Note: the PDK is modified. The flow below ran on IHP SG13G2 with a modified .lib file, in which the cells' delays, pin capacitances and power were randomly rescaled. The results are therefore not those of the original IHP SG13G2. The other PDK files (.lef, .gds, wire RC) are unchanged.

===== config.mk =====
export PLATFORM = ihp-sg13g2
export DESIGN_NAME = mips_mc_control
export DESIGN_NICKNAME = d
export VERILOG_FILES = /design/src/rtl/mips_mc_control.sv
export SDC_FILE = /design/constraint.sdc
export NUM_CORES = 1
export LEC_CHECK = 0
export ABC_CLOCK_PERIOD_IN_PS = 1350
export BUFFER_PORTS_ARGS = -buffer_cell sg13g2_buf_1
export CAP_MARGIN = 10
export CORE_AREA = 24 24 87 90
export CTS_CLUSTER_DIAMETER = 200
export DETAILED_ROUTE_END_ITERATION = 6
export DIE_AREA = 0 0 111 114
export GPL_ROUTABILITY_DRIVEN = 0
export LIB_FILES = /design/modified/sg13g2_stdcell_typ_1p20V_25C.lib
export PLACE_DENSITY = 0.48
export SYNTH_ARGS = -nofsm -noshare
export SYNTH_HDL_FRONTEND = slang
export SYNTH_SLANG_ARGS = --single-unit

===== constraint.sdc =====
create_clock -name Clk -period 1.35 [get_ports Clk]
set_input_delay 0.0675 -clock Clk [delete_from_list [all_inputs] [get_ports Clk]]
set_output_delay 0.0675 -clock Clk [all_outputs]
set_load 0.02 [all_outputs]

===== src/rtl/mips_mc_control.sv =====
// Multicycle MIPS main control: Moore FSM driving every datapath enable and mux
// select. Outputs depend only on state (plus Zero for PCEn) and are held low in reset.
module mips_mc_control #(
  parameter int STATE_W = 4
) (
  input  logic               Clk,
  input  logic               Reset,
  input  logic [5:0]         Op,
  input  logic               Zero,
  output logic               IorD,
  output logic               MemWrite,
  output logic               IRWrite,
  output logic               RegDst,
  output logic               MemtoReg,
  output logic               RegWrite,
  output logic               ALUSrcA,
  output logic [1:0]         ALUSrcB,
  output logic [1:0]         ALUOp,
  output logic [1:0]         PCSrc,
  output logic               PCEn,
  output logic               Illegal,
  output logic [STATE_W-1:0] State
);

  localparam logic [5:0] OP_RTYPE = 6'h00;
  localparam logic [5:0] OP_J     = 6'h02;
  localparam logic [5:0] OP_BEQ   = 6'h04;
  localparam logic [5:0] OP_ADDI  = 6'h08;
  localparam logic [5:0] OP_LW    = 6'h23;
  localparam logic [5:0] OP_SW    = 6'h2B;

  typedef enum logic [STATE_W-1:0] {
    FETCH   = 0,
    DECODE  = 1,
    MEMADR  = 2,
    MEMRD   = 3,
    MEMWB   = 4,
    MEMWR   = 5,
    EXECUTE = 6,
    ALUWB   = 7,
    BRANCH  = 8,
    ADDIEX  = 9,
    ADDIWB  = 10,
    JUMP    = 11,
    ILLEGAL = 12
  } state_t;

  state_t     state_q, state_d;
  logic       iord, memwrite, irwrite, regdst, memtoreg, regwrite, alusrca;
  logic [1:0] alusrcb, aluop, pcsrc;
  logic       pcwrite, branch, illegal;

  always_ff @(posedge Clk or posedge Reset) begin
    if (Reset) state_q <= FETCH;
    else       state_q <= state_d;
  end

  always_comb begin
    state_d  = FETCH;
    iord     = 1'b0;
    memwrite = 1'b0;
    irwrite  = 1'b0;
    regdst   = 1'b0;
    memtoreg = 1'b0;
    regwrite = 1'b0;
    alusrca  = 1'b0;
    alusrcb  = 2'b00;
    aluop    = 2'b00;
    pcsrc    = 2'b00;
    pcwrite  = 1'b0;
    branch   = 1'b0;
    illegal  = 1'b0;
    case (state_q)
      FETCH: begin
        irwrite = 1'b1;
        pcwrite = 1'b1;
        alusrcb = 2'b01;
        state_d = DECODE;
      end
      DECODE: begin
        alusrcb = 2'b11;
        case (Op)
          OP_LW, OP_SW: state_d = MEMADR;
          OP_RTYPE:     state_d = EXECUTE;
          OP_BEQ:       state_d = BRANCH;
          OP_ADDI:      state_d = ADDIEX;
          OP_J:         state_d = JUMP;
          default:      state_d = ILLEGAL;
        endcase
      end
      MEMADR: begin
        alusrca = 1'b1;
        alusrcb = 2'b10;
        state_d = (Op == OP_LW) ? MEMRD : MEMWR;
      end
      MEMRD: begin
        iord    = 1'b1;
        state_d = MEMWB;
      end
      MEMWB: begin
        memtoreg = 1'b1;
        regwrite = 1'b1;
      end
      MEMWR: begin
        iord     = 1'b1;
        memwrite = 1'b1;
      end
      EXECUTE: begin
        alusrca = 1'b1;
        aluop   = 2'b10;
        state_d = ALUWB;
      end
      ALUWB: begin
        regdst   = 1'b1;
        regwrite = 1'b1;
      end
      BRANCH: begin
        alusrca = 1'b1;
        aluop   = 2'b01;
        pcsrc   = 2'b01;
        branch  = 1'b1;
      end
      ADDIEX: begin
        alusrca = 1'b1;
        alusrcb = 2'b10;
        state_d = ADDIWB;
      end
      ADDIWB:  regwrite = 1'b1;
      JUMP: begin
        pcsrc   = 2'b10;
        pcwrite = 1'b1;
      end
      ILLEGAL: illegal = 1'b1;
      default: state_d = FETCH;
    endcase
  end

  // Reset masks every output combinationally so no enable can pulse while it is held.
  assign {IorD, MemWrite, IRWrite, RegDst, MemtoReg, RegWrite, ALUSrcA,
          ALUSrcB, ALUOp, PCSrc, PCEn, Illegal} =
    Reset ? '0 : {iord, memwrite, irwrite, regdst, memtoreg, regwrite, alusrca,
                  alusrcb, aluop, pcsrc, pcwrite | (branch & Zero), illegal};

  assign State = state_q;

endmodule


===== ihp-sg13g2_excerpts/config.mk =====
# Some lines of ihp-sg13g2/config.mk
# A value set with ?= is a default, which the design's own settings replace.
export DONT_USE_CELLS += \
sg13g2_lgcp_1 \
sg13g2_sighold \
sg13g2_slgcp_1 \
sg13g2_dfrbp_2
export CORE_MARGIN ?= 17.5
export PLACE_DENSITY ?= 0.65
export MIN_ROUTING_LAYER    ?= Metal2
export MAX_ROUTING_LAYER    ?= Metal5

===== ihp-sg13g2_excerpts/tech.lef =====
# Some lines of ihp-sg13g2/lef/sg13g2_tech.lef
LAYER Metal2
  TYPE ROUTING ;
  DIRECTION VERTICAL ;
  PITCH 0.48 ;
  WIDTH 0.20 ;
END Metal2
LAYER Metal3
  TYPE ROUTING ;
  DIRECTION HORIZONTAL ;
  PITCH 0.42 ;
  WIDTH 0.20 ;
END Metal3
LAYER Metal4
  TYPE ROUTING ;
  DIRECTION VERTICAL ;
  PITCH 0.48 ;
  WIDTH 0.20 ;
END Metal4
LAYER Metal5
  TYPE ROUTING ;
  DIRECTION HORIZONTAL ;
  PITCH 0.42 ;
  WIDTH 0.20 ;
END Metal5
# Some lines of ihp-sg13g2/lef/sg13g2_stdcell.lef
SITE CoreSite
  CLASS CORE ;
  SIZE 0.48 BY 3.78 ;
END CoreSite

===== ihp-sg13g2_excerpts/setRC.tcl =====
# Some lines of ihp-sg13g2/setRC.tcl
# Resistance in kohm and capacitance in pF, per um of wire. Final timing uses extracted values instead.
set_layer_rc -layer Metal2 -resistance 2.53519E-03 -capacitance 1.69121E-04
set_layer_rc -layer Metal3 -resistance 1.54329E-03 -capacitance 1.82832E-04
set_layer_rc -layer Metal4 -resistance 6.31424E-04 -capacitance 1.66454E-04
set_layer_rc -layer Metal5 -resistance 6.84051E-04 -capacitance 8.57431E-05
set_wire_rc -signal -resistance 2.07259E-03 -capacitance 1.73072E-04
set_wire_rc -clock -resistance 2.48603E-03 -capacitance 1.44812E-04

===== ihp-sg13g2_excerpts/modified/cells.lib =====
/* modified .lib: these are not the original PDK's values */
/* An excerpt, not the whole library; the values are the modified ones that the flow read. It holds,
   for a selection of cell families, the type with the most total area after synthesis of run 1. It
   also covers part of the worst setup path after layout of run 1. Delay tables are given for some
   arcs of that path, cut to the rows and columns near its slews and loads. Further tables are
   examples, with their first few index points only. Other cells, attributes and tables are omitted.
   */
/* /design/modified/sg13g2_stdcell_typ_1p20V_25C.lib (modified) */
library (sg13g2_stdcell_typ_1p20V_25C) {
  delay_model : table_lookup;
  capacitive_load_unit (1,pf);
  leakage_power_unit : "1pW";
  time_unit : "1ns";
  voltage_unit : "1V";
  nom_voltage : 1.2;
  power_lut_template (POWER_7x7ds1) {
    variable_1 : input_transition_time;
    variable_2 : total_output_net_capacitance;
  }
  lu_table_template (TIMING_DELAY_7x7ds1) {
    variable_1 : input_net_transition;
    variable_2 : total_output_net_capacitance;
  }
  power_lut_template (passive_POWER_7x1ds1) {
    variable_1 : input_transition_time;
  }
  cell (sg13g2_a21oi_1) {
    area : 9.072;
    cell_leakage_power : 70.9757;
    pin (Y) {
      direction : "output";
      function : "!((A1*A2)+B1)";
      timing () {
        related_pin : "A1";
        timing_sense : negative_unate;
        timing_type : combinational;
        cell_rise (TIMING_DELAY_7x7ds1) {
          index_1 ("0.0186, 0.0966, 0.174, 0.3294");
          index_2 ("0.001, 0.0234");
          values ( \
            "0.0501939, 0.191212", \
            "0.0777331, 0.225943", \
            "0.0928082, 0.255144", \
            "0.111538, 0.30664" \
          );
        }
      }
      internal_power () {
        related_pin : "B1";
        rise_power (POWER_7x7ds1) {
          index_1 ("0.0186, 0.0966");
          index_2 ("0.001, 0.0234");
          values ( \
            "0.0035056, 0.00420504", \
            "0.00341268, 0.00381602" \
          );
        }
      }
    }
    pin (A1) {
      direction : "input";
      capacitance : 0.0036167;
      rise_capacitance : 0.0035831;
      fall_capacitance : 0.0036503;
    }
    pin (A2) {
      direction : "input";
      capacitance : 0.00365939;
      rise_capacitance : 0.00371498;
      fall_capacitance : 0.00360379;
    }
    pin (B1) {
      direction : "input";
      capacitance : 0.00345395;
      rise_capacitance : 0.00353856;
      fall_capacitance : 0.00336935;
    }
  }
  cell (sg13g2_and2_1) {
    area : 9.072;
    cell_leakage_power : 130.73;
    pin (X) {
      direction : "output";
      function : "(A*B)";
      timing () {
        related_pin : "A";
        timing_sense : positive_unate;
        timing_type : combinational;
        cell_rise (TIMING_DELAY_7x7ds1) {
          index_1 ("0.0186, 0.0966, 0.174");
          index_2 ("0.001, 0.0234, 0.039");
          values ( \
            "0.0411044, 0.0837508, 0.110847", \
            "0.0610621, 0.104312, 0.131361", \
            "0.0741588, 0.117921, 0.14511" \
          );
        }
      }
    }
    pin (A) {
      direction : "input";
      capacitance : 0.0033816;
      rise_capacitance : 0.00338401;
      fall_capacitance : 0.00337918;
    }
    pin (B) {
      direction : "input";
      capacitance : 0.00337304;
      rise_capacitance : 0.00344403;
      fall_capacitance : 0.00330204;
    }
  }
  cell (sg13g2_buf_1) {
    area : 7.2576;
    cell_leakage_power : 75.0156;
    pin (X) {
      direction : "output";
      function : "A";
      timing () {
        related_pin : "A";
        timing_sense : positive_unate;
        timing_type : combinational;
        cell_rise (TIMING_DELAY_7x7ds1) {
          index_1 ("0.0186, 0.0966, 0.174");
          index_2 ("0.001, 0.0234, 0.039, 0.0648, 0.108");
          values ( \
            "0.0318086, 0.0738016, 0.10169, 0.147724, 0.22462", \
            "0.0531036, 0.0955059, 0.12344, 0.169402, 0.246415", \
            "0.0664243, 0.109299, 0.13718, 0.183219, 0.260129" \
          );
        }
      }
    }
    pin (A) {
      direction : "input";
      capacitance : 0.00307821;
      rise_capacitance : 0.00311811;
      fall_capacitance : 0.00303831;
    }
  }
  cell (sg13g2_dfrbpq_1) {
    area : 48.9888;
    cell_leakage_power : 418.623;
    pin (Q) {
      direction : "output";
      function : "IQ";
      timing () {
        related_pin : "CLK";
        timing_sense : non_unate;
        timing_type : rising_edge;
        cell_rise (TIMING_DELAY_7x7ds1) {
          index_1 ("0.0186, 0.0966");
          index_2 ("0.001, 0.0234");
          values ( \
            "0.159438, 0.225987", \
            "0.197761, 0.264896" \
          );
        }
      }
    }
    pin (CLK) {
      direction : "input";
      capacitance : 0.00310204;
      rise_capacitance : 0.00332567;
      fall_capacitance : 0.00284114;
      internal_power () {
        rise_power (passive_POWER_7x1ds1) {
          index_1 ("0.0186, 0.0966, 0.174");
          values ( \
            "0.015576, 0.0150313, 0.0150685" \
          );
        }
      }
    }
    pin (D) {
      direction : "input";
      capacitance : 0.00158997;
      rise_capacitance : 0.00157867;
      fall_capacitance : 0.00160129;
    }
    pin (RESET_B) {
      direction : "input";
      capacitance : 0.00569706;
      rise_capacitance : 0.00570818;
      fall_capacitance : 0.00568779;
    }
    ff (IQ,IQN) {
      clear : "RESET_B'";
      clocked_on : "CLK";
      next_state : "D";
    }
  }
  cell (sg13g2_inv_1) {
    area : 5.4432;
    cell_leakage_power : 76.8639;
    pin (Y) {
      direction : "output";
      function : "!(A)";
      timing () {
        related_pin : "A";
        timing_sense : negative_unate;
        timing_type : combinational;
        cell_fall (TIMING_DELAY_7x7ds1) {
          index_1 ("0.0966, 0.174");
          index_2 ("0.0234, 0.039");
          values ( \
            "0.077781, 0.102618", \
            "0.100251, 0.129474" \
          );
        }
      }
    }
    pin (A) {
      direction : "input";
      capacitance : 0.00321154;
      rise_capacitance : 0.0032695;
      fall_capacitance : 0.0031536;
    }
  }
  cell (sg13g2_nand2_1) {
    area : 7.2576;
    cell_leakage_power : 52.8096;
    pin (Y) {
      direction : "output";
      function : "!(A*B)";
      timing () {
        related_pin : "B";
        timing_sense : negative_unate;
        timing_type : combinational;
        cell_rise (TIMING_DELAY_7x7ds1) {
          index_1 ("0.0186, 0.0966");
          index_2 ("0.001, 0.0234");
          values ( \
            "0.0222424, 0.0757991", \
            "0.0438787, 0.112117" \
          );
        }
      }
    }
    pin (A) {
      direction : "input";
      capacitance : 0.00346312;
      rise_capacitance : 0.00351317;
      fall_capacitance : 0.00341306;
    }
    pin (B) {
      direction : "input";
      capacitance : 0.00357374;
      rise_capacitance : 0.00371524;
      fall_capacitance : 0.00343224;
    }
  }
  cell (sg13g2_nand4_1) {
    area : 10.8864;
    pin (Y) {
      direction : "output";
      function : "!(A*B*C*D)";
      timing () {
        related_pin : "C";
        timing_sense : negative_unate;
        timing_type : combinational;
        cell_fall (TIMING_DELAY_7x7ds1) {
          index_1 ("0.0186, 0.0966");
          index_2 ("0.001, 0.0234");
          values ( \
            "0.0665193, 0.215976", \
            "0.0880656, 0.241166" \
          );
        }
      }
    }
    pin (A) {
      direction : "input";
      capacitance : 0.00344524;
      rise_capacitance : 0.00348296;
      fall_capacitance : 0.0034075;
    }
    pin (B) {
      direction : "input";
      capacitance : 0.00361241;
      rise_capacitance : 0.00372838;
      fall_capacitance : 0.00349643;
    }
    pin (C) {
      direction : "input";
      capacitance : 0.00363488;
      rise_capacitance : 0.0037661;
      fall_capacitance : 0.00350366;
    }
    pin (D) {
      direction : "input";
      capacitance : 0.00359921;
      rise_capacitance : 0.00374552;
      fall_capacitance : 0.0034529;
    }
  }
  cell (sg13g2_nor4_1) {
    area : 10.8864;
    cell_leakage_power : 129.69;
    pin (Y) {
      direction : "output";
      function : "!(A+B+C+D)";
      timing () {
        related_pin : "A";
        timing_sense : negative_unate;
        timing_type : combinational;
        cell_rise (TIMING_DELAY_7x7ds1) {
          index_1 ("0.0186, 0.0966, 0.174");
          index_2 ("0.001, 0.0234, 0.039");
          values ( \
            "0.0660459, 0.218083, 0.322603", \
            "0.0804618, 0.232944, 0.337728", \
            "0.0900668, 0.24395, 0.348941" \
          );
        }
      }
      internal_power () {
        related_pin : "D";
        rise_power (POWER_7x7ds1) {
          index_1 ("0.0186, 0.0966, 0.174");
          index_2 ("0.001, 0.0234, 0.039");
          values ( \
            "0.00665857, 0.00722562, 0.00720398", \
            "0.0063463, 0.00679835, 0.00685501", \
            "0.00653268, 0.00667145, 0.00673432" \
          );
        }
      }
    }
    pin (A) {
      direction : "input";
      capacitance : 0.00328543;
      rise_capacitance : 0.00324764;
      fall_capacitance : 0.0033232;
    }
    pin (B) {
      direction : "input";
      capacitance : 0.0033033;
      rise_capacitance : 0.00329326;
      fall_capacitance : 0.00331333;
    }
    pin (C) {
      direction : "input";
      capacitance : 0.00326956;
      rise_capacitance : 0.00328479;
      fall_capacitance : 0.00325433;
    }
    pin (D) {
      direction : "input";
      capacitance : 0.00311585;
      rise_capacitance : 0.00321691;
      fall_capacitance : 0.0030148;
    }
  }
  cell (sg13g2_o21ai_1) {
    area : 9.072;
    cell_leakage_power : 170.964;
    pin (Y) {
      direction : "output";
      function : "!((A1+A2)*B1)";
      timing () {
        related_pin : "A1";
        timing_sense : negative_unate;
        timing_type : combinational;
        cell_rise (TIMING_DELAY_7x7ds1) {
          index_1 ("0.0186, 0.0966");
          index_2 ("0.001, 0.0234");
          values ( \
            "0.0421101, 0.140885", \
            "0.0600694, 0.1613" \
          );
        }
      }
    }
    pin (A1) {
      direction : "input";
      capacitance : 0.00360756;
      rise_capacitance : 0.00370667;
      fall_capacitance : 0.00350844;
    }
    pin (A2) {
      direction : "input";
      capacitance : 0.00357444;
      rise_capacitance : 0.00377447;
      fall_capacitance : 0.00337442;
    }
    pin (B1) {
      direction : "input";
      capacitance : 0.0034343;
      rise_capacitance : 0.00353059;
      fall_capacitance : 0.00333801;
    }
  }
  cell (sg13g2_or3_1) {
    area : 12.7008;
    cell_leakage_power : 109.731;
    pin (X) {
      direction : "output";
      function : "(A+B+C)";
      timing () {
        related_pin : "A";
        timing_sense : positive_unate;
        timing_type : combinational;
        cell_rise (TIMING_DELAY_7x7ds1) {
          index_1 ("0.0186, 0.0966, 0.174");
          index_2 ("0.001, 0.0234");
          values ( \
            "0.0477717, 0.0978258", \
            "0.0780271, 0.128373", \
            "0.0985969, 0.149751" \
          );
        }
      }
    }
    pin (A) {
      direction : "input";
      capacitance : 0.00254235;
      rise_capacitance : 0.00255271;
      fall_capacitance : 0.00253199;
    }
    pin (B) {
      direction : "input";
      capacitance : 0.00247708;
      rise_capacitance : 0.00251309;
      fall_capacitance : 0.00244106;
    }
    pin (C) {
      direction : "input";
      capacitance : 0.00235502;
      rise_capacitance : 0.0024494;
      fall_capacitance : 0.00226064;
    }
  }
  cell (sg13g2_xor2_1) {
    area : 14.5152;
    cell_leakage_power : 219.932;
    pin (X) {
      direction : "output";
      function : "(A^B)";
      timing () {
        related_pin : "A";
        timing_sense : non_unate;
        timing_type : combinational;
        cell_rise (TIMING_DELAY_7x7ds1) {
          index_1 ("0.0186, 0.0966, 0.174");
          index_2 ("0.001, 0.0234");
          values ( \
            "0.0375848, 0.122027", \
            "0.0558973, 0.143211", \
            "0.067104, 0.161043" \
          );
        }
      }
    }
    pin (A) {
      direction : "input";
      capacitance : 0.00563036;
      rise_capacitance : 0.00569738;
      fall_capacitance : 0.00556334;
    }
    pin (B) {
      direction : "input";
      capacitance : 0.0050329;
      rise_capacitance : 0.00511243;
      fall_capacitance : 0.00495336;
    }
  }
}

The following results are with the modified .lib, not the original.
## The excerpt's cells in the synthesized netlist of run 1

Instances and area:

| cell | count | total area (µm²) |
|---|---|---|
| dfrbpq_1 | 4 | 196.0 |
| nor4_1 | 6 | 65.3 |
| a21oi_1 | 6 | 54.4 |
| nand2_1 | 7 | 50.8 |
| nand4_1 | 3 | 32.7 |
| xor2_1 | 2 | 29.0 |
| o21ai_1 | 3 | 27.2 |
| or3_1 | 2 | 25.4 |
| inv_1 | 4 | 21.8 |
| and2_1 | 2 | 18.1 |
| buf_1 | 2 | 14.5 |
| types not in the excerpt (16) | 31 | 303.0 |
| all cells | 72 | 838.2 |

## Worst setup path after layout of run 1, arc by arc

Loads are pin plus wire capacitance. Wire resistance can move a delay away from a plain table lookup.

| launch | value |
|---|---|
| kind | register -> output |
| clock arrival at the launching flip-flop | 0.0872 ns |

Arc by arc:

| cell | timing arc | transitions | input wire delay (ns) | input slew (ns) | fanout | load (pF) | cell delay (ns) | arrival at the output (ns) |
|---|---|---|---|---|---|---|---|---|
| dfrbpq_1 | CLK to Q | rise to rise | 0.0000 | 0.0204 | 5 | 0.0222 | 0.2231 | 0.3104 |
| buf_1 | A to X | rise to rise | 0.0002 | 0.0990 | 8 | 0.0399 | 0.1252 | 0.4357 |
| inv_1 | A to Y | rise to fall | 0.0003 | 0.1072 | 5 | 0.0234 | 0.0808 | 0.5168 |
| nand2_1 | B to Y | fall to rise | 0.0001 | 0.0594 | 1 | 0.0048 | 0.0439 | 0.5608 |
| nand4_1 | C to Y | rise to fall | 0.0000 | 0.0343 | 1 | 0.0070 | 0.1112 | 0.6720 |
| a21oi_1 | A1 to Y | fall to rise | 0.0001 | 0.0986 | 1 | 0.0043 | 0.1002 | 0.7723 |
| buf_1 | A to X | rise to rise | 0.0000 | 0.0755 | 1 | 0.0231 | 0.0887 | 0.8610 |

| at the end point | value |
|---|---|
| data arrival time | 0.8615 ns |
| required time | 1.2825 ns |
| slack | 0.4210 ns |

The following results are with the modified .lib, not the original.
==> metrics.csv, run 1 <==
metric,value,unit
max_slew_margin,94.62,%
syn_nets,81,
crit_family,buffers and inverters,
die_x,111,um
mostFrequentLayoutCells,"32 x buf_1, 7 x nor2_1, 7 x nand2_1",
clockBufferDepth,2,
grt_overflow,0,
drt_iter0_markers,98,
grt_util_metal3,5.144,%
syn_area_per_cell,11.64,um^2
io_pins,28,
grt_pass1_vias,650,
routed_wl,2574,um
crit_fanout,8,
crit_path_end_kind,output pin,
synth_top_cell_by_area,dfrbpq_1,
tapCellCount,0,
route.detailed.wl_per_inst,24.99,um
hold_viol,0,
power.total,631.1,uW
dr.pass1.iters,4,
setup_violations,0,
vdd_drop_max,1.238,mV
initial_core_util,22.04,%
cts.hold.buffers_added,0,
insertion_delay,0.09,ns
core,0.003803,mm^2
timing.critical_path.buf_inv,3,
synth-seq-cells,4,
critPathLaunchType,flip-flop,
worst_slack,0.4210,ns
cts_tree,built,
synth_top_flop_cell,dfrbpq_1,
syn_inst,72,
power-per-cell-area,595.6,mW/mm^2
max_freq,1076,MHz
hp-class,in2reg,
viasPerCell,5.981,
outcome,"finished, final reports clean",
worstPathCellList,"buf_1, inv_1, nand2_1, nand4_1, a21oi_1, buf_1",
grt_most_used_layer,Metal2,
p_leak,134.3,nW
max_slew.worst_pin.slew,0.1348,ns
htree_levels,1,
numPortBuffers,27,
grt_pass1_wl,4096,um
use_metal4,0,%
ys_seq_area_share,23.38,%
rsz0062_at_grt,no,
nets,114,
synth_top_area_share,23.38,%
numCtsBuffers,3,
n_antenna_cell,0,
tns,0,ns
drv_fanout,0,
rows,16,
largest_reg_flops,4,
ant_nets,0,
place_ws,0.5258,ns
finClkSkew,0.001740,ns
cts.clk_slew.worst_paths,0.02,ns
syn-cell-area,838.3,um^2
path_class,reg2out,
metal2_usage,6.942,%
drive_gt1_share,3.883,%
hold_ws,0.2346,ns
critPathMaxStageDelay,0.22,ns
synth_area_leaders,"dfrbpq_1 23%, nor4_1 7.8%, a21oi_1 6.5%",
grt_usage,2.966,%
clock-root-buffer,buf_2,
antenna_found_initial,0,
vias,616,
crit_required,1.28,ns
route.detailed.drc,0,
period_needed,0.9290,ns
maxCapViolations,0,
cts_sinks,4,
grt_max_degree,9,
maxSlewViolCount,0,
postCtsSetupRepairBufs,0,
path_common_cell,buf_1,
cp_slowest_cell,dfrbpq_1,
ys_warn_count,1,
cp.arrival,0.86,ns
final_common_cell,buf_1,
die_h,114,um
postCtsResizedCells,0,
yosysUniqueCellTypes,27,
area_growth,26.41,%
finalCritPeriodShare,68.81,%
die-area,0.01265,mm^2
dpl.hpwl,2164,um
==> tightest hold or removal path, cell delays in order <==
cell     delay (ns)
buf_1          0.08
nor2_1         0.03
o21ai_1        0.05
a22oi_1        0.05
==> worst paths after layout <==
path	end	cells past startpoint	from	slack (ns)
max in group asynchronous	State[0]$_DFF_PP0_	2	Reset	1.09
min in group asynchronous	State[1]$_DFF_PP0_	2	Reset	0.24
worst max-delay path	RegWrite	6	State[0]$_DFF_PP0_	0.42
worst max register to register	State[1]$_DFF_PP0_	5	State[0]$_DFF_PP0_	0.54
worst min register to register	State[0]$_DFF_PP0_	1	State[3]$_DFF_PP0_	0.34
worst min-delay path	State[2]$_DFF_PP0_	4	Op[1]	0.23
==> power breakdown <==
part / internal (mW) / switching (mW) / total (mW)
clock network: 0.0493 / 0.0365 / 0.0859
registers: 0.269 / 0.0147 / 0.283
logic: 0.0998 / 0.162 / 0.262
total: 0.418 / 0.213 / 0.631
==> layer usage <==
layer,vias to the layer above,routed length (um),share of wire [%]
Metal1,323,-,-
Metal2,283,1308,51
Metal3,10,1240,48
Metal4,0,25,0.97
Metal5,-,0,0
==> logic make-up after synthesis <==
group	count (synthesis)	synth area share [%]
flip-flops	4	23.38
XOR/XNOR	3	5.195
AND/OR/NAND/NOR	45	50.65
AO/OA/AOI/OAI	11	12.77
buffers and inverters	9	8.009
==> synth_stat cells (2+ instances only) <==
master	count
nand2b_1	2
dfrbpq_1	4
nand3_1	4
nor4_1	6
nor2b_1	2
a21oi_1	6
or3_1	2
inv_1	4
nor2_1	7
xor2_1	2
buf_1	2
o21ai_1	3
nor3_1	4
or2_1	2
and2_1	2
nand2_1	7
nand4_1	3
==> cell type report <==
cell class | count | area, um^2
Clock buffer | 3 | 27.22
Fill cell | 283 | 2743
Inverter | 5 | 29.03
Multi-Input combinational cell | 59 | 575.2
Sequential cell | 4 | 196.0
Timing Repair Buffer | 32 | 232.2
==> per-stage QoR <==
stage | utilization [%] | area (um^2) | std cells
final | 27.86 | 1060 | 103
after global routing | 27.86 | 1060 | 103
after CTS | 27.86 | 1060 | 103
after detailed placement | 27.15 | 1032 | 100
after global placement | 27.15 | 1032 | 100
after floorplan | - | 838.3 | 72
No activity file was read; power rests on OpenSTA's default activity.
==> run 2: changes to the inputs <==
ABC_CLOCK_PERIOD_IN_PS = 820   (was 1350)
PLACE_DENSITY = 0.5   (was 0.48)
clock period = 0.82 ns   (was 1.35 ns; I/O delays follow)
The following results are with the modified .lib, not the original.
==> run 2 against run 1 <==
Effect of this change: register-to-register slack lost 0.40 ns; global-route usage is essentially flat; design area grew 3.4%; combinational power grew 76%; utilization grew 0.95 points; clock power grew 72%; clock skew grew 0.0037 ns.
==> metrics.csv, run 2 (synthesis gave the netlist of run 1 again) <==
metric,value,unit,change
crit_path_end_kind,output pin,,unchanged
grt_pass1_vias,650,,unchanged
crit_required,0.78,ns,was 1.28 ns
finClkSkew,0.005392,ns,was 0.001740 ns
insertion_delay,0.09,ns,about the same
numPortBuffers,27,,unchanged
finalCritPeriodShare,92.58,%,
grt_usage,3.007,%,was 2.966%
power.total,1.080,mW,was 631.1 uW
vias,638,,was 616
crit_fanout,5,,was 8
vdd_drop_max,3.259,mV,was 1.238 mV
rsz0062_at_grt,no,,unchanged
cts.clk_slew.worst_paths,0.03,ns,was 0.02 ns
dr.pass1.iters,4,,unchanged
numCtsBuffers,3,,unchanged
maxCapViolations,0,,unchanged
mostFrequentLayoutCells,"31 x buf_1, 7 x nor2_1, 7 x nand2_1, 7 x buf_2",,"was 32 x buf_1, 7 x nor2_1, 7 x nand2_1"
route.detailed.drc,0,,unchanged
dp.cells,103,,was 100
max_freq,1317,MHz,
clockBufferDepth,2,,unchanged
min_to,State[0]$_DFF_PP0_,,was State[2]$_DFF_PP0_
finalNonFillerCells,106,,was 103
final_area,0.001096,mm^2,was 0.001060 mm^2
r2r_end,State[2]$_DFF_PP0_,,was State[1]$_DFF_PP0_
path_class,reg2out,,unchanged
cp.arrival,0.72,ns,was 0.86 ns
routed_wl,2697,um,was 2574 um
tns,0,ns,unchanged
worst_slack,0.06087,ns,was 0.4210 ns
htree_levels,1,,unchanged
period_needed,0.7591,ns,
tapCellCount,0,,unchanged
die-area,0.01265,mm^2,unchanged
area_growth,30.74,%,was 26.41%
power-per-cell-area,985.7,mW/mm^2,was 595.6 mW/mm^2
min-delay-start,Op[1],,unchanged
rows,16,,unchanged
cts_tree,built,,unchanged
grt_pass1_wl,4140,um,was 4096 um
cts_sinks,4,,unchanged
critPathLaunchType,flip-flop,,unchanged
postCtsResizedCells,0,,unchanged
io_pins,28,,unchanged
place_ws,0.1172,ns,was 0.5258 ns
initial_core_util,22.04,%,unchanged
p_leak,133.1,nW,was 134.3 nW
max_slew_margin,95.34,%,was 94.62%
n_antenna_cell,0,,unchanged
viasPerCell,6.019,,was 5.981
grt_max_degree,9,,unchanged
r2r_start,State[1]$_DFF_PP0_,,was State[0]$_DFF_PP0_
grt_overflow,0,,unchanged
rr_worst_depth,4,,was 5
cts.hold.buffers_added,0,,unchanged
hold_viol,0,,unchanged
min_path_cells,4,,unchanged
drv_fanout,0,,unchanged
largest_reg_flops,4,,unchanged
clock-root-buffer,buf_2,,unchanged
postCtsSetupRepairBufs,0,,unchanged
antenna_found_initial,0,,unchanged
setup_violations,0,,unchanged
maxSlewViolCount,0,,unchanged
route.detailed.wl_per_inst,25.44,um,was 24.99 um
die_h,114,um,unchanged
dpl.hpwl,2192,um,was 2164 um
drt_iter0_markers,41,,was 98
ant_nets,0,,unchanged
drive_gt1_share,10.38,%,was 3.883%
outcome,"finished, final reports clean",,unchanged
max_slew.worst_pin.slew,0.1168,ns,was 0.1348 ns
reg2reg_slack,0.14,ns,was 0.54 ns
nets,117,,was 114
core,0.003803,mm^2,unchanged
final_common_cell,buf_1,,unchanged
die_x,111,um,unchanged
hp-class,in2reg,,unchanged
placedInstanceArea,0.001056,mm^2,was 0.001032 mm^2
## run 2: changes by cell type in the layout (fill, tap and decap cells not counted), sizes merged
cell and change:
buf +3
## run 2: routing by layer
metal / share of wire [%] / wire (um) / vias to the layer above / track usage [%]
Metal2: 52 / 1403 / 293 / 7.636
Metal1: - / - / 329 / -
Metal5: 0 / 0 / - / 0
Metal4: 1.8 / 49 / 0 / 0
Metal3: 46 / 1244 / 16 / 4.774
## run 2: worst max-delay path by stage
stage,start,end
6_report,State[3]$_DFF_PP0_,ALUSrcA
3_5_place_dp,State[0]$_DFF_PP0_,RegWrite
4_1_cts,State[0]$_DFF_PP0_,RegWrite
2_1_floorplan,State[1]$_DFF_PP0_,State[1]$_DFF_PP0_
3_3_place_gp,State[0]$_DFF_PP0_,RegWrite
5_1_grt,State[3]$_DFF_PP0_,ALUSrcA
## run 2: report_power, final
part | total [mW] | switching (mW) | internal (mW)
logic | 0.461 | 0.275 | 0.186
registers | 0.471 | 0.0244 | 0.447
clock network | 0.148 | 0.0667 | 0.0813
## run 2: metrics by stage
step           hold slack, ns  utilization (%)
3_5_place_dp           0.2922            27.77
4_1_cts                0.1952            28.48
2_1_floorplan          0.1164                -
6_report               0.2024            28.82
5_1_grt                0.2192            28.82
3_3_place_gp           0.2897            27.77
## run 2: critical path, cell delays in order (launching register included)
cell      delay [ns]
dfrbpq_1        0.21
buf_1           0.09
buf_2           0.08
nand3_1         0.06
a21oi_1         0.09
buf_1           0.09
## run 2: layout make-up
class,instances,area (um^2)
Fill cell,276,2707
Multi-Input combinational cell,59,578.8
Timing Repair Buffer,35,261.3
Sequential cell,4,199.6
Inverter,5,29.03
Clock buffer,3,27.22
==> run 3: changes to the inputs <==
SETUP_SLACK_MARGIN = 0.4   (was unset)
The following results are with the modified .lib, not the original.
==> run 3 against run 2 <==
Effect of this change: die area is the same; wire length increased by 17%; design area rose by 36%; fmax rose by 5.9%; clock skew fell by 0.0012 ns; cell count rose by 18%; sequential power grew 3%; global-route usage increased by 0.25 points; critical path depth did not move; combinational power is 65% higher; worst hold slack improved by 0.022 ns; via count up 12%; critical endpoint is now RegWrite; largest cell class unchanged.
==> metrics.csv, run 3 (synthesis gave the netlist of run 1 again) <==
metric,value,unit,change
final_common_cell,buf_1,,unchanged
rr_worst_depth,6,,was 4
max_slew.worst_pin.slew,0.1543,ns,was 0.1168 ns
crit_fanout,6,,was 5
drv_fanout,0,,unchanged
hold_viol,0,,unchanged
crit_required,0.78,ns,about the same
dpl.hpwl,2179,um,was 2192 um
hold_ws,0.2242,ns,was 0.2024 ns
nets,136,,was 117
p_leak,120.4,nW,was 133.1 nW
cp_slowest_cell,dfrbpq_2,,was dfrbpq_1
routed_wl,3144,um,was 2697 um
route.detailed.drc,0,,unchanged
crit_start,State[0]$_DFF_PP0_,,was State[3]$_DFF_PP0_
rows,16,,unchanged
finalCritPeriodShare,87.38,%,was 92.58%
drive_gt1_share,47.20,%,was 10.38%
dr.pass1.iters,4,,unchanged
tapCellCount,0,,unchanged
htree_levels,1,,unchanged
critical_path_depth,5,,unchanged
vias,716,,was 638
n_antenna_cell,0,,unchanged
largest_reg_flops,4,,unchanged
worst_slack,0.1035,ns,was 0.06087 ns
critPathMaxStageDelay,0.20,ns,was 0.21 ns
crit_path_end_kind,output pin,,unchanged
cp.arrival,0.68,ns,was 0.72 ns
finalNonFillerCells,125,,was 106
dp.cells,100,,was 103
core,0.003803,mm^2,unchanged
die_x,111,um,unchanged
mostFrequentLayoutCells,"27 x buf_1, 22 x buf_2, 7 x buf_8",,"was 31 x buf_1, 7 x nor2_1, 7 x nand2_1, 7 x buf_2"
max_slew_margin,93.85,%,was 95.34%
reg2reg_slack,0.12,ns,was 0.14 ns
route.detailed.wl_per_inst,25.15,um,was 25.44 um
maxCapViolations,0,,unchanged
placedInstanceArea,0.001118,mm^2,was 0.001056 mm^2
clock-root-buffer,buf_2,,unchanged
place_ws,0.1163,ns,was 0.1172 ns
cts_sinks,4,,unchanged
finClkSkew,0.004230,ns,was 0.005392 ns
hp-class,in2async,,was in2reg
numCtsBuffers,3,,unchanged
area_growth,77.27,%,was 30.74%
max_freq,1396,MHz,was 1317 MHz
insertion_delay,0.09,ns,about the same
final_area,0.001486,mm^2,was 0.001096 mm^2
power.total,1.389,mW,was 1.080 mW
tns,0,ns,unchanged
die_h,114,um,unchanged
numPortBuffers,27,,unchanged
n_fill_cell,259,,was 276
ant_nets,0,,unchanged
outcome,"finished, final reports clean",,unchanged
grt_max_degree,9,,unchanged
initial_core_util,22.04,%,unchanged
timing.critical_path.buf_inv,2,,was 3
r2r_start,State[2]$_DFF_PP0_,,was State[1]$_DFF_PP0_
cts_tree,built,,unchanged
grt_usage,3.254,%,was 3.007%
vdd_drop_max,4.778,mV,was 3.259 mV
maxSlewViolCount,0,,unchanged
critPathLaunchType,flip-flop,,unchanged
grt_overflow,0,,unchanged
crit_family,flip-flops,,was buffers and inverters
rsz0062_at_grt,yes,,was no
io_pins,28,,unchanged
path_class,reg2out,,unchanged
viasPerCell,5.728,,was 6.019
antenna_found_initial,0,,unchanged
die-area,0.01265,mm^2,unchanged
fin_util,39.07,%,was 28.82%
clockBufferDepth,2,,unchanged
drt_iter0_markers,53,,was 41
cts.clk_slew.worst_paths,0.02,ns,was 0.03 ns
grt_pass1_vias,674,,was 650
worstPathCellList,"buf_2, nand2_2, nand4_1, a21oi_2, buf_2",,"was buf_1, buf_2, nand3_1, a21oi_1, buf_1"
period_needed,0.7165,ns,was 0.7591 ns
path_common_cell,buf_2,,was buf_1
setup_violations,0,,unchanged
grt_pass1_wl,4356,um,was 4140 um
power-per-cell-area,934.5,mW/mm^2,was 985.7 mW/mm^2
==> run 3: cell types whose count changed in the layout (fill, tap and decap cells not counted), sizes merged <==
cell,before,now
buf,38,57
==> run 3: power breakdown <==
group          total, mW  internal (mW)  switching, mW
registers          0.484          0.451         0.0329
logic              0.762          0.392          0.370
clock network      0.142         0.0811         0.0610
==> run 3: worst paths after layout <==
kind,to
hold / removal,State[2]$_DFF_PP0_
max in group asynchronous,State[1]$_DFF_PP0_
hold reg to reg,State[3]$_DFF_PP0_
min in group Clk,State[2]$_DFF_PP0_
setup reg to reg,State[2]$_DFF_PP0_
setup / recovery,RegWrite
==> run 3: worst register-to-register path, stage by stage, from the launching register on <==
cell,delay (ns)
dfrbpq_2,0.21
buf_1,0.05
buf_2,0.05
nand2_2,0.04
nand2_2,0.05
or2_1,0.08
a22oi_1,0.08
==> run 3: final cells by class <==
class                           count  area (um^2)  area share (%)
Inverter                            5        32.66           2.198
Sequential cell                     4        203.2           13.68
Multi-Input combinational cell     59        675.0           45.42
Clock buffer                        3        27.22           1.832
Timing Repair Buffer               54        547.9           36.87
==> run 3: metal layers <==
layer   track usage [%]  vias to the layer above  wire (um)
Metal1                -                      368          -
Metal2            8.600                      332       1800
Metal3            4.916                       16       1273
Metal4                0                        0         70
Metal5                0                        -          0
==> run 3: timing repair <==
item / in CTS / in global routing
hold buffers: 0 / 0
gates resized for setup: 32 / 9
setup buffers: 14 / 8
pin swaps: 11 / 4
cloned: 0 / 0
endpoints found under the setup margin: 23 / 23
